[src/rtl/microwave_pkg.sv]
// Shared constants and state encoding for the microwave cook sequencer.
package microwave_pkg;

  localparam int unsigned NUM_STAGES = 4;
  localparam int unsigned MAX_SECS   = 599;
  localparam int unsigned MAX_POWER  = 10;
  localparam int unsigned BEEP_SECS  = 3;

  localparam int unsigned SECS_W  = 10;
  localparam int unsigned PWR_W   = 4;
  localparam int unsigned STAGE_W = 2;
  localparam int unsigned PHASE_W = 4;
  localparam int unsigned BEEP_W  = 2;

  typedef enum logic [1:0] {
    ST_IDLE  = 2'd0,
    ST_RUN   = 2'd1,
    ST_PAUSE = 2'd2,
    ST_DONE  = 2'd3
  } state_e;

endpackage

[src/rtl/button_edge.sv]
// Registers an active-low button and flags the 1->0 transition of the
// registered level, so a held button yields a single request.
//   clock, clearn : clock and async active-low reset
//   btn_n         : raw active-low button level
//   fall_c        : one-cycle request (combinational from registers)
module button_edge (
  input  logic clock,
  input  logic clearn,
  input  logic btn_n,
  output logic fall_c
);

  logic level;
  logic level_d;

  // Two-stage capture: current registered level and its previous value.
  always_ff @(posedge clock or negedge clearn) begin
    if (!clearn) begin
      level   <= 1'b0;
      level_d <= 1'b0;
    end else begin
      level   <= btn_n;
      level_d <= level;
    end
  end

  assign fall_c = level_d & ~level;

endmodule

[src/rtl/cook_sequencer.sv]
// Multi-stage microwave cook sequencer: programmable stage table, second
// countdown per stage, power duty cycling over a 10-second phase window,
// pause/resume on door or stop, and a timed end-of-cook beep.
//   clock, clearn          : clock and async active-low reset
//   sec_tick               : one-cycle pulse per second
//   startn, stopn          : active-low buttons
//   door_closed            : 1 = door closed
//   prog_we/idx/secs/power : stage-table write port (accepted in IDLE only)
//   mag_on                 : magnetron enable (combinational, drops with door)
//   remaining, stage       : current stage countdown and index
//   busy, done             : RUN/PAUSE indicator, end-of-cook beep
module cook_sequencer
  import microwave_pkg::state_e, microwave_pkg::ST_IDLE, microwave_pkg::ST_RUN,
         microwave_pkg::ST_PAUSE, microwave_pkg::ST_DONE, microwave_pkg::SECS_W,
         microwave_pkg::PWR_W, microwave_pkg::STAGE_W, microwave_pkg::PHASE_W,
         microwave_pkg::BEEP_W, microwave_pkg::MAX_POWER, microwave_pkg::BEEP_SECS;
#(
  parameter int unsigned NUM_STAGES = microwave_pkg::NUM_STAGES,
  parameter int unsigned MAX_SECS   = microwave_pkg::MAX_SECS
) (
  input  logic               clock,
  input  logic               clearn,
  input  logic               sec_tick,
  input  logic               startn,
  input  logic               stopn,
  input  logic               door_closed,
  input  logic               prog_we,
  input  logic [STAGE_W-1:0] prog_idx,
  input  logic [SECS_W-1:0]  prog_secs,
  input  logic [PWR_W-1:0]   prog_power,
  output logic               mag_on,
  output logic [SECS_W-1:0]  remaining,
  output logic [STAGE_W-1:0] stage,
  output logic               busy,
  output logic               done
);

  localparam int unsigned TAB_DEPTH = 1 << STAGE_W;

  state_e               state, state_next;
  logic [SECS_W-1:0]    remaining_next;
  logic [STAGE_W-1:0]   stage_next;
  logic [PHASE_W-1:0]   phase, phase_next;
  logic [BEEP_W-1:0]    beep, beep_next;
  logic [SECS_W-1:0]    secs_tab [TAB_DEPTH];
  logic [PWR_W-1:0]     pwr_tab  [TAB_DEPTH];
  logic                 start_req_c, stop_req_c;
  logic                 first_ok, next_ok;
  logic [STAGE_W-1:0]   first_nz, next_nz;

  button_edge u_start (.clock(clock), .clearn(clearn), .btn_n(startn), .fall_c(start_req_c));
  button_edge u_stop  (.clock(clock), .clearn(clearn), .btn_n(stopn),  .fall_c(stop_req_c));

  // Lowest nonzero stage overall, and lowest nonzero stage above the current one.
  always_comb begin
    first_ok = 1'b0;
    first_nz = '0;
    next_ok  = 1'b0;
    next_nz  = '0;
    for (int unsigned i = 0; i < NUM_STAGES; i++) begin
      if (!first_ok && secs_tab[STAGE_W'(i)] != '0) begin
        first_ok = 1'b1;
        first_nz = STAGE_W'(i);
      end
      if (!next_ok && STAGE_W'(i) > stage && secs_tab[STAGE_W'(i)] != '0) begin
        next_ok = 1'b1;
        next_nz = STAGE_W'(i);
      end
    end
  end

  // Next-state logic; priority is stop > door open > start > sec_tick.
  always_comb begin
    state_next     = state;
    remaining_next = remaining;
    stage_next     = stage;
    phase_next     = phase;
    beep_next      = beep;
    case (state)
      ST_IDLE: begin
        if (!stop_req_c && start_req_c && door_closed && first_ok) begin
          state_next     = ST_RUN;
          remaining_next = secs_tab[first_nz];
          stage_next     = first_nz;
          phase_next     = '0;
        end
      end
      ST_RUN: begin
        if (stop_req_c || !door_closed) begin
          state_next = ST_PAUSE;
        end else if (remaining == '0) begin
          if (next_ok) begin
            remaining_next = secs_tab[next_nz];
            stage_next     = next_nz;
            phase_next     = '0;
          end else begin
            state_next = ST_DONE;
            beep_next  = '0;
          end
        end else if (sec_tick) begin
          remaining_next = remaining - 1'b1;
          phase_next     = (phase == PHASE_W'(MAX_POWER - 1)) ? '0 : phase + 1'b1;
        end
      end
      ST_PAUSE: begin
        if (stop_req_c) begin
          state_next     = ST_IDLE;
          remaining_next = '0;
          stage_next     = '0;
          phase_next     = '0;
        end else if (start_req_c && door_closed) begin
          state_next = ST_RUN;
        end
      end
      ST_DONE: begin
        if (stop_req_c) begin
          state_next = ST_IDLE;
          stage_next = '0;
          beep_next  = '0;
        end else if (sec_tick) begin
          if (beep == BEEP_W'(BEEP_SECS - 1)) begin
            state_next = ST_IDLE;
            stage_next = '0;
            beep_next  = '0;
          end else begin
            beep_next = beep + 1'b1;
          end
        end
      end
      default: state_next = ST_IDLE;
    endcase
  end

  // State, datapath and stage-table registers.
  always_ff @(posedge clock or negedge clearn) begin
    if (!clearn) begin
      state     <= ST_IDLE;
      remaining <= '0;
      stage     <= '0;
      phase     <= '0;
      beep      <= '0;
      busy      <= 1'b0;
      done      <= 1'b0;
      for (int unsigned i = 0; i < TAB_DEPTH; i++) begin
        secs_tab[STAGE_W'(i)] <= '0;
        pwr_tab[STAGE_W'(i)]  <= '0;
      end
    end else begin
      state     <= state_next;
      remaining <= remaining_next;
      stage     <= stage_next;
      phase     <= phase_next;
      beep      <= beep_next;
      busy      <= (state_next == ST_RUN) || (state_next == ST_PAUSE);
      done      <= (state_next == ST_DONE);
      if (state == ST_IDLE && prog_we) begin
        secs_tab[prog_idx] <= (prog_secs > SECS_W'(MAX_SECS)) ? SECS_W'(MAX_SECS) : prog_secs;
        pwr_tab[prog_idx]  <= (prog_power > PWR_W'(MAX_POWER)) ? PWR_W'(MAX_POWER) : prog_power;
      end
    end
  end

  // Combinational so that opening the door or resetting drops the magnetron at once.
  assign mag_on = (state == ST_RUN) & door_closed & (phase < pwr_tab[stage]);

endmodule

[config.mk]
export PLATFORM = asap7
export DESIGN_NAME = cook_sequencer
export DESIGN_NICKNAME = d
export VERILOG_FILES = /design/src/rtl/microwave_pkg.sv /design/src/rtl/button_edge.sv /design/src/rtl/cook_sequencer.sv
export SDC_FILE = /design/constraint.sdc
export NUM_CORES = 1
export LEC_CHECK = 0
export BUFFER_PORTS_ARGS = -buffer_cell BUFx2_ASAP7_75t_R
export CAP_MARGIN = 20
export CORE_AREA = 2 2 15.2 15.4
export CORNER = TC
export CTS_BUF_LIST = BUFx2_ASAP7_75t_R BUFx4_ASAP7_75t_R BUFx8_ASAP7_75t_R
export CTS_CLUSTER_SIZE = 40
export DETAILED_ROUTE_END_ITERATION = 10
export DIE_AREA = 0 0 17.2 17.4
export SYNTH_ARGS = -nofsm -noshare
export SYNTH_HDL_FRONTEND = slang
export SYNTH_HIERARCHICAL = 1
export SYNTH_MINIMUM_KEEP_SIZE = 0
export SYNTH_SLANG_ARGS = --single-unit
[constraint.sdc]
# times in ps, capacitances in fF
create_clock -name clock -period 590 [get_ports clock]
set_input_delay 118 -clock clock [delete_from_list [all_inputs] [get_ports clock]]
set_output_delay 118 -clock clock [all_outputs]
set_load 5 [all_outputs]
==> results of run 1 <==
[state kept, by name, indices dropped and copies added, names as in the netlist]
name,flops
pwr_tab,16
beep,2
busy,1
remaining,10
u_start/level_d,1
stage,2
u_stop/level_d,1
done,1
state,2
u_start/level,1
u_stop/level,1
secs_tab,40
phase,4
[placed cells by master (no fill, tap or decap), types with 4 or more instances in the layout]
cell type / instances
BUFx4: 9
AND3x1: 16
AO32x1: 8
OA222x2: 8
AND4x1: 16
TIEHIx1: 82
OR2x2: 15
OR3x1: 11
OA22x2: 7
OR4x1: 5
NOR2x1: 20
NAND3x1: 4
DFFASRHQNx1: 82
INVx1: 48
AND2x2: 37
OAI21x1: 13
AO21x1: 53
AOI22x1: 5
NAND2x1: 53
OA211x2: 14
BUFx2: 38
AOI21x1: 5
OA21x2: 59
[kinds of logic (layout without fill, tap and decap cells)]
kind of cell	Yosys count	after routing	synth area share
AO/OA/AOI/OAI	187	187	0.280
XOR/XNOR	5	5	0.0105
AND/OR/NAND/NOR	185	185	0.228
adder cells (fa/ha/maj)	3	3	0.00517
flip-flops	82	82	0.408
other	3	82	0.00172
buffers and inverters	81	106	0.0664
[per-stage QoR]
step	area (um2)	total power, mW	std cells	hold WS [ps]
after floorplan	79.6	0.662	625	56.5
after global placement	82.7	0.706	732	57.5
after detailed placement	82.7	0.710	732	57.7
after CTS	84.2	0.804	748	47.4
after global routing	84.2	0.833	748	44.5
final	84.2	0.804	748	50.1
[per-layer routing]
layer	vias up	wire length (um)	global-route usage
M3	350	810	0.132
M6	0	0	0
M4	30	139	0.0137
M1	2033	-	-
M7	-	0	0
M2	3216	757	0.180
M5	0	33	0.0165
[layout make-up]
cell class                      count  share of cell area
Clock buffer                       10              0.0118
Clock inverter                      6             0.00606
Inverter                           52              0.0289
Multi-Input combinational cell    380               0.474
Sequential cell                    82               0.369
Tap cell                           98              0.0339
Tie cell                           82              0.0426
Timing Repair Buffer               38              0.0338
[path summary, 6_finish.rpt]
| check | start | end | slack (ps) | cells past startpoint |
|---|---|---|---|---|
| min in group asynchronous | clearn | busy | 70 | 2 |
| max in group asynchronous | clearn | pwr_tab[5] | 457 | 2 |
| setup / recovery | stage[0] | mag_on | 63 | 8 |
| hold reg to reg | u_stop/level | u_stop/level_d | 56 | 1 |
| hold / removal | startn | u_start/level | 50 | 1 |
| setup reg to reg | stage[0] | remaining[2] | 186 | 7 |
[where the power goes]
part	leakage, nW	switching (mW)	total, mW	internal [mW]
Combinational	40.8	0.191	0.381	0.190
Clock	1.73	0.0622	0.0961	0.0340
Sequential	14.6	0.0856	0.327	0.241
[critical path: stages (launching register included)]
cell and delay, ps:
DFFASRHQNx1 129, OR2x2 49, OAI21x1 11, AO21x1 24, MAJx2 30, MAJx2 28, MAJx2 27, AND3x1 17
BUFx2 27
==> run summary, run 1 <==
The total global routing overflow came out at 0. The maximum number of pins on one net before global-route repair is 83. The area of combinational cells with multiple inputs is 39.9 um2. The die boundary width came out at 17.2 um.

The number of antenna diodes in the final layout is 0. Ranked by total cell area, the synthesized netlist is headed by DFFASRHQNx1 (41%), OA21x2 (7.9%), AO21x1 (6.1%). The share of the synthesized area in the top cell type is 0.408.

The vertical die dimension came out at 17.4 um. In the final design database the tool counted 668 nets. The final-layout fill cell count is 942. The final count of pins violating max slew came out at 0. The I/O pin count is 38. The count of vias placed by the detailed router is 5629.

The count of input and output buffers is 37. In the final layout, the share of cells above drive strength 1 is 0.340. Once the clock tree was built, the setup fixing pass inserted 0 buffers. At the end of the flow the core is filled with cells to 0.485.

The post-cts sizing count is 0. The summed instance area of the synthesized netlist came out at 76.2 um2. The final count of hold timing violations came out at 0. The cell area power density came out at between 9000 and 10000 nW/um2.

The via count of the first global-routing pass was 4924. The row count is 49. The flow ran to the end, and the final reports show no timing, DRC or antenna violations. The dominant register cell in the synthesized netlist is DFFASRHQNx1. Summed over all instances, the cell type with the most area after synthesis is DFFASRHQNx1.

For this configuration, the core starts out at a cell density of 0.439. The fraction of registers with async set or reset after synthesis is 1.00. The post-detailed-placement half-perimeter wirelength came out at 1.30 mm.

The total wire length came out at 1.74 mm. The first global-routing pass estimated 2.74 mm of wire. Summing all flip-flop and latch instances after layout gives 31.1 um2. The data required time of the critical path came out at 472 ps. The global placer's final weighted congestion is 0.583.

In this run the worst path has a maximum fanout of 19. The class of the most critical setup path is flip-flop to output port. At the pin with the least slew margin, the transition time is 244 ps. For this run, the total global-route usage over all layers was measured as 0.0701. The cell count after synthesis came out at 546.

The most common cell in the synthesized netlist is DFFASRHQNx1. The post-placement setup slack is approximately 140 ps. Clock latency on the worst-skew pair, taken at its later pin, is ~66 ps. Setup repair after global routing left no endpoint under its margin.

The share of the clock period used by the worst path after layout is 0.894. The worst hold path belongs to the class input pin to flip-flop. The setup TNS is 0 ps. The sequential share of the synthesized area is 0.408. Dividing the detail-routed wire length by the instance count gives 2.33 um.

The detailed router finished its first iteration with 141 violations. The worst setup path is launched from a flip-flop. The static leakage power came out at 57.1 nW. Counting flops and latches in the post-synthesis netlist gives 82. The number of hold buffers added after CTS came out at 0. The detailed-routing iteration count for the pre-antenna-repair pass came out at 4. The max-capacitance violation count is 0. For this run, design rule violations remaining after detail routing come to 0. After synthesis, the mean cell area works out to around 0.14 um2. The worst supply voltage drop on vdd came out at 0.00227 V. The number of nets with antenna violations after routing is 0. The time the worst path needs with I/O delays and setup came out at 527 ps. The worst clock skew came out at 4.93 ps.

The number of sinks handled by clock tree synthesis is 82. The post-synthesis to final-layout area growth came out at 10.5%. The buffer depth of the longest clock path came out at 2. The worst path meets setup with 62.8 ps of slack. TritonCTS built the clock tree.

The H-tree generated during clock tree synthesis spans 3 levels. Measured against its own limit, the worst slew margin works out to 0.236. Setup violations remaining at the end of the flow were counted as 0. The worst endpoint data arrival time came out at 409 ps.

The floorplan core area came out at 174 um2. Counting instances in the post-synthesis netlist gives the leading cell types as DFFASRHQNx1 (82), OA21x2 (59), AO21x1 (53), NAND2x1 (53), INVx1 (48). The die footprint is 299 um2. The vias per cell is 7.53. CTS placed an instance of BUFx4 at the clock tree root.

The synthesis warning total came out at 34. The top achievable clock speed came out at around 1900 MHz. STA classifies the critical path endpoint as an output port. The number of CTS-inserted buffers is 9.

The synthesized netlist contains 46 unique library cells. After clock tree synthesis, the clock-pin slew on the worst setup and hold paths is 26 ps.
Note: power is estimated with default switching activity, not from simulation.
==> run 2, diff against run 1 <==
--- a/config.mk
+++ b/config.mk
@@ -13,6 +13,7 @@
 export CTS_CLUSTER_SIZE = 40
 export DETAILED_ROUTE_END_ITERATION = 10
 export DIE_AREA = 0 0 17.2 17.4
+export PLACE_DENSITY_LB_ADDON = 0.25
 export SYNTH_ARGS = -nofsm -noshare
 export SYNTH_HDL_FRONTEND = slang
 export SYNTH_HIERARCHICAL = 1
==> run 2 against run 1 <==
Net effect:
- worst hold slack improved by 0.61 ps
- largest power group unchanged
- highest routed layer unchanged
- total power barely moved
- die area did not move
- worst setup slack got worse by 1.9 ps
- combinational power barely moved
- largest cell class unchanged
- critical endpoint unchanged
- final cell count fell by 0.13%
- sequential power barely moved
==> run summary, run 2 (synthesized netlist as in run 1, its figures left out) <==
The flow ran to the end, and the final reports show no timing, DRC or antenna violations. The class of the most critical setup path is flip-flop to output port. The H-tree was split into 3 levels.

On the critical path, the stage with the largest delay is an instance of DFFASRHQNx1. The die footprint came out at 299 um2. Entering global routing, the biggest net connects 63 pins. The share of the clock period used by the worst path after layout is 0.897. The sum of internal, switching and leakage power is 0.804 mW. The cell type group with the largest total delay on the critical path is flip-flops.

The number of nets with antenna violations after routing is 0. The post-placement cell area came out at 82.7 um2. The static leakage power is 57.3 nW. The vias per cell is 7.30. The finished cells cover 84.3 um2. Setup repair after global routing left no endpoint under its margin. The floorplan core area came out at 174 um2.

The terminating pin of the worst hold path is u_stop/level. The top achievable clock speed is 1890 MHz. The count of input and output buffers came out at 37.

In the layout the commonest cells are DFFASRHQNx1 (82), TIEHIx1 (82), OA21x2 (59). The fraction of layout instances using a drive strength above 1 came out at 0.339. The core utilization of the finished layout is 0.486. In the final layout, the registers with the most flip-flops are secs_tab (40), pwr_tab (16), remaining (10). Walking the worst path, the cells encountered are OR2x2 -> OAI21x1 -> AO21x1 -> MAJx2 -> MAJx2 -> MAJx2 -> AND3x1 -> BUFx2.

The worst endpoint data arrival time is a little over 400 ps. Max-cap violations in this run came to 0. The count of cells along the worst hold path came out at 1. After detailed routing, the M3 layer carries 794 um of wire. After detailed routing, the average wire length per cell comes to 2.23 um. The post-route worst setup slack came out at 60.8 ps. Detailed placement finished with a half-perimeter wire length of 1.29 mm. The final antenna diode count came out at 0.

Routability-driven placement finished with a final weighted congestion of between 0.5 and 0.6. The I/O pin count came out at 38. The tree is rooted in a BUFx4. The worst register-to-register path begins at stage[0]. The library cell appearing most often on the critical path is MAJx2. The post-synthesis to final-layout area growth came out at 10.7%. The register with the most flip-flops is secs_tab. The post-cts sizing count came out at 0. The number of hold buffers added after CTS came out at 0. Measured along the x axis, the die boundary spans about 17 um. The filler cells instantiated in the layout total 945. The worst setup path is launched from a flip-flop.

The setup fix buffers added after clock tree synthesis came out at 0. The row count is 49. The register with the most flip-flops in the layout has 40 of them.

The net count of the finished layout is approximately 670. The pre-antenna-repair detailed-routing pass consisted of 3 iterations. The count of cells along the worst register-to-register path came out at 7. The initial utilization of the core area, before any placement, comes to 0.439. The M2 routed wirelength after detailed routing came out at 685 um. The global-route wire length before repair is roughly 2.7 mm. The delay of the slowest cell on the worst path is 130 ps. The post-placement setup slack is 133 ps. The final cell count without fillers is 747. The clock arrives with 4.39 ps of skew. The worst hold slack after final layout is 50.7 ps. The setup TNS is 0 ps. The vertical die dimension came out at 17.4 um. The number of buffers and inverters on the critical path is 1.

The final number of setup-violating endpoints came out at 0. Wire segments on M4 add up to about 130 um in the final route. The tree built by TritonCTS fans out to 82 sinks. Across all register-to-register paths, the minimum setup slack is between 150 and 200 ps. The time the worst path needs with I/O delays and setup came out at 529 ps. The number of DRC violations after detailed routing is 0. The final route contains between 5000 and 6000 vias. The cell area power density came out at around 9500 nW/um2. The final count of pins violating max slew came out at 0.

The clock transition at the registers of the reported paths came out at 25 ps. TritonCTS built the clock tree. The remaining max-slew budget at the tightest pin is 0.215. The worst supply voltage drop on vdd came out at a little under 0.002 V. In this run the most critical hold path is launched from stopn. The endpoint of the lowest-slack register-to-register path is remaining[2]. The number of CTS-inserted buffers is 9. No sink is reached through more buffers than the 2 on the longest clock path. The actual slew at the worst max-slew pin came out at 251 ps. The total wire length is 1.67 mm. The data required time of the critical path came out at about 470 ps. The instance count after placement with tap cells included came out at 732. The clock latency at the later pin of the worst-skew pair came out at about 66 ps. For this run, the total global-route usage over all layers was measured as 0.0683.

The final count of hold timing violations came out at 0. The largest fanout on the critical path came out at 19. The type of the tightest min-delay check is input pin to flip-flop. The sort of element at the end of the critical path is an output port.

For this run the aggregate overflow at the end of global routing stands at 0. The via count of the first global-routing pass is 4926. The iteration-0 DRC count of the detailed router is 205.
run 2: cell count changes in the layout (fill, tap and decap cells not counted), sizes merged:
cell  delta
BUF      +1
INV      -2
run 2: worst max-delay path by stage:
stage / startpoint / endpoint / slack [ps] / cells after the start
after floorplan: stage[0] / mag_on / 184 / 8
after global placement: stage[0] / mag_on / 139 / 8
after detailed placement: stage[0] / mag_on / 133 / 8
after CTS: stage[0] / mag_on / 58 / 8
after global routing: stage[0] / mag_on / 45 / 8
final: stage[0] / mag_on / 61 / 8
run 2: layout make-up:
| cell class | instances | area, um2 | area share |
|---|---|---|---|
| clock inverter | 4 | 0.321 | 0.00380 |
| clock buffer | 11 | 1.27 | 0.0150 |
| multi-input combinational | 380 | 39.9 | 0.473 |
| inverter | 52 | 2.43 | 0.0289 |
| sequential | 82 | 31.1 | 0.369 |
| tie | 82 | 3.59 | 0.0425 |
| timing repair buffer | 38 | 2.84 | 0.0337 |
| tap | 98 | 2.86 | 0.0339 |
run 2: worst register-to-register path, stage by stage, from the launching register on:
cell and delay, ps:
DFFASRHQNx1 125, INVx5 30, AO32x1 52, AND4x1 38, OA21x2 29, NOR2x2 32, OA211x2 61, AOI22x1 15
run 2: report_power, final:
group          leakage (nW)  total (mW)  internal (mW)  switching [mW]
Sequential             14.6       0.325          0.241          0.0836
Clock                  1.91      0.0993         0.0417          0.0576
Combinational          40.8       0.380          0.190           0.189
Total                  57.3       0.804          0.473           0.330
run 2: routing by layer:
layer | global-route usage | share of wire | vias to the layer above
M4 | 0.0134 | 0.078 | 45
M2 | 0.163 | 0.41 | 3078
M5 | 0.0236 | 0.034 | 0
M1 | - | - | 2032
M6 | 0 | 0 | 0
M3 | 0.133 | 0.48 | 299
M7 | 0 | 0 | -
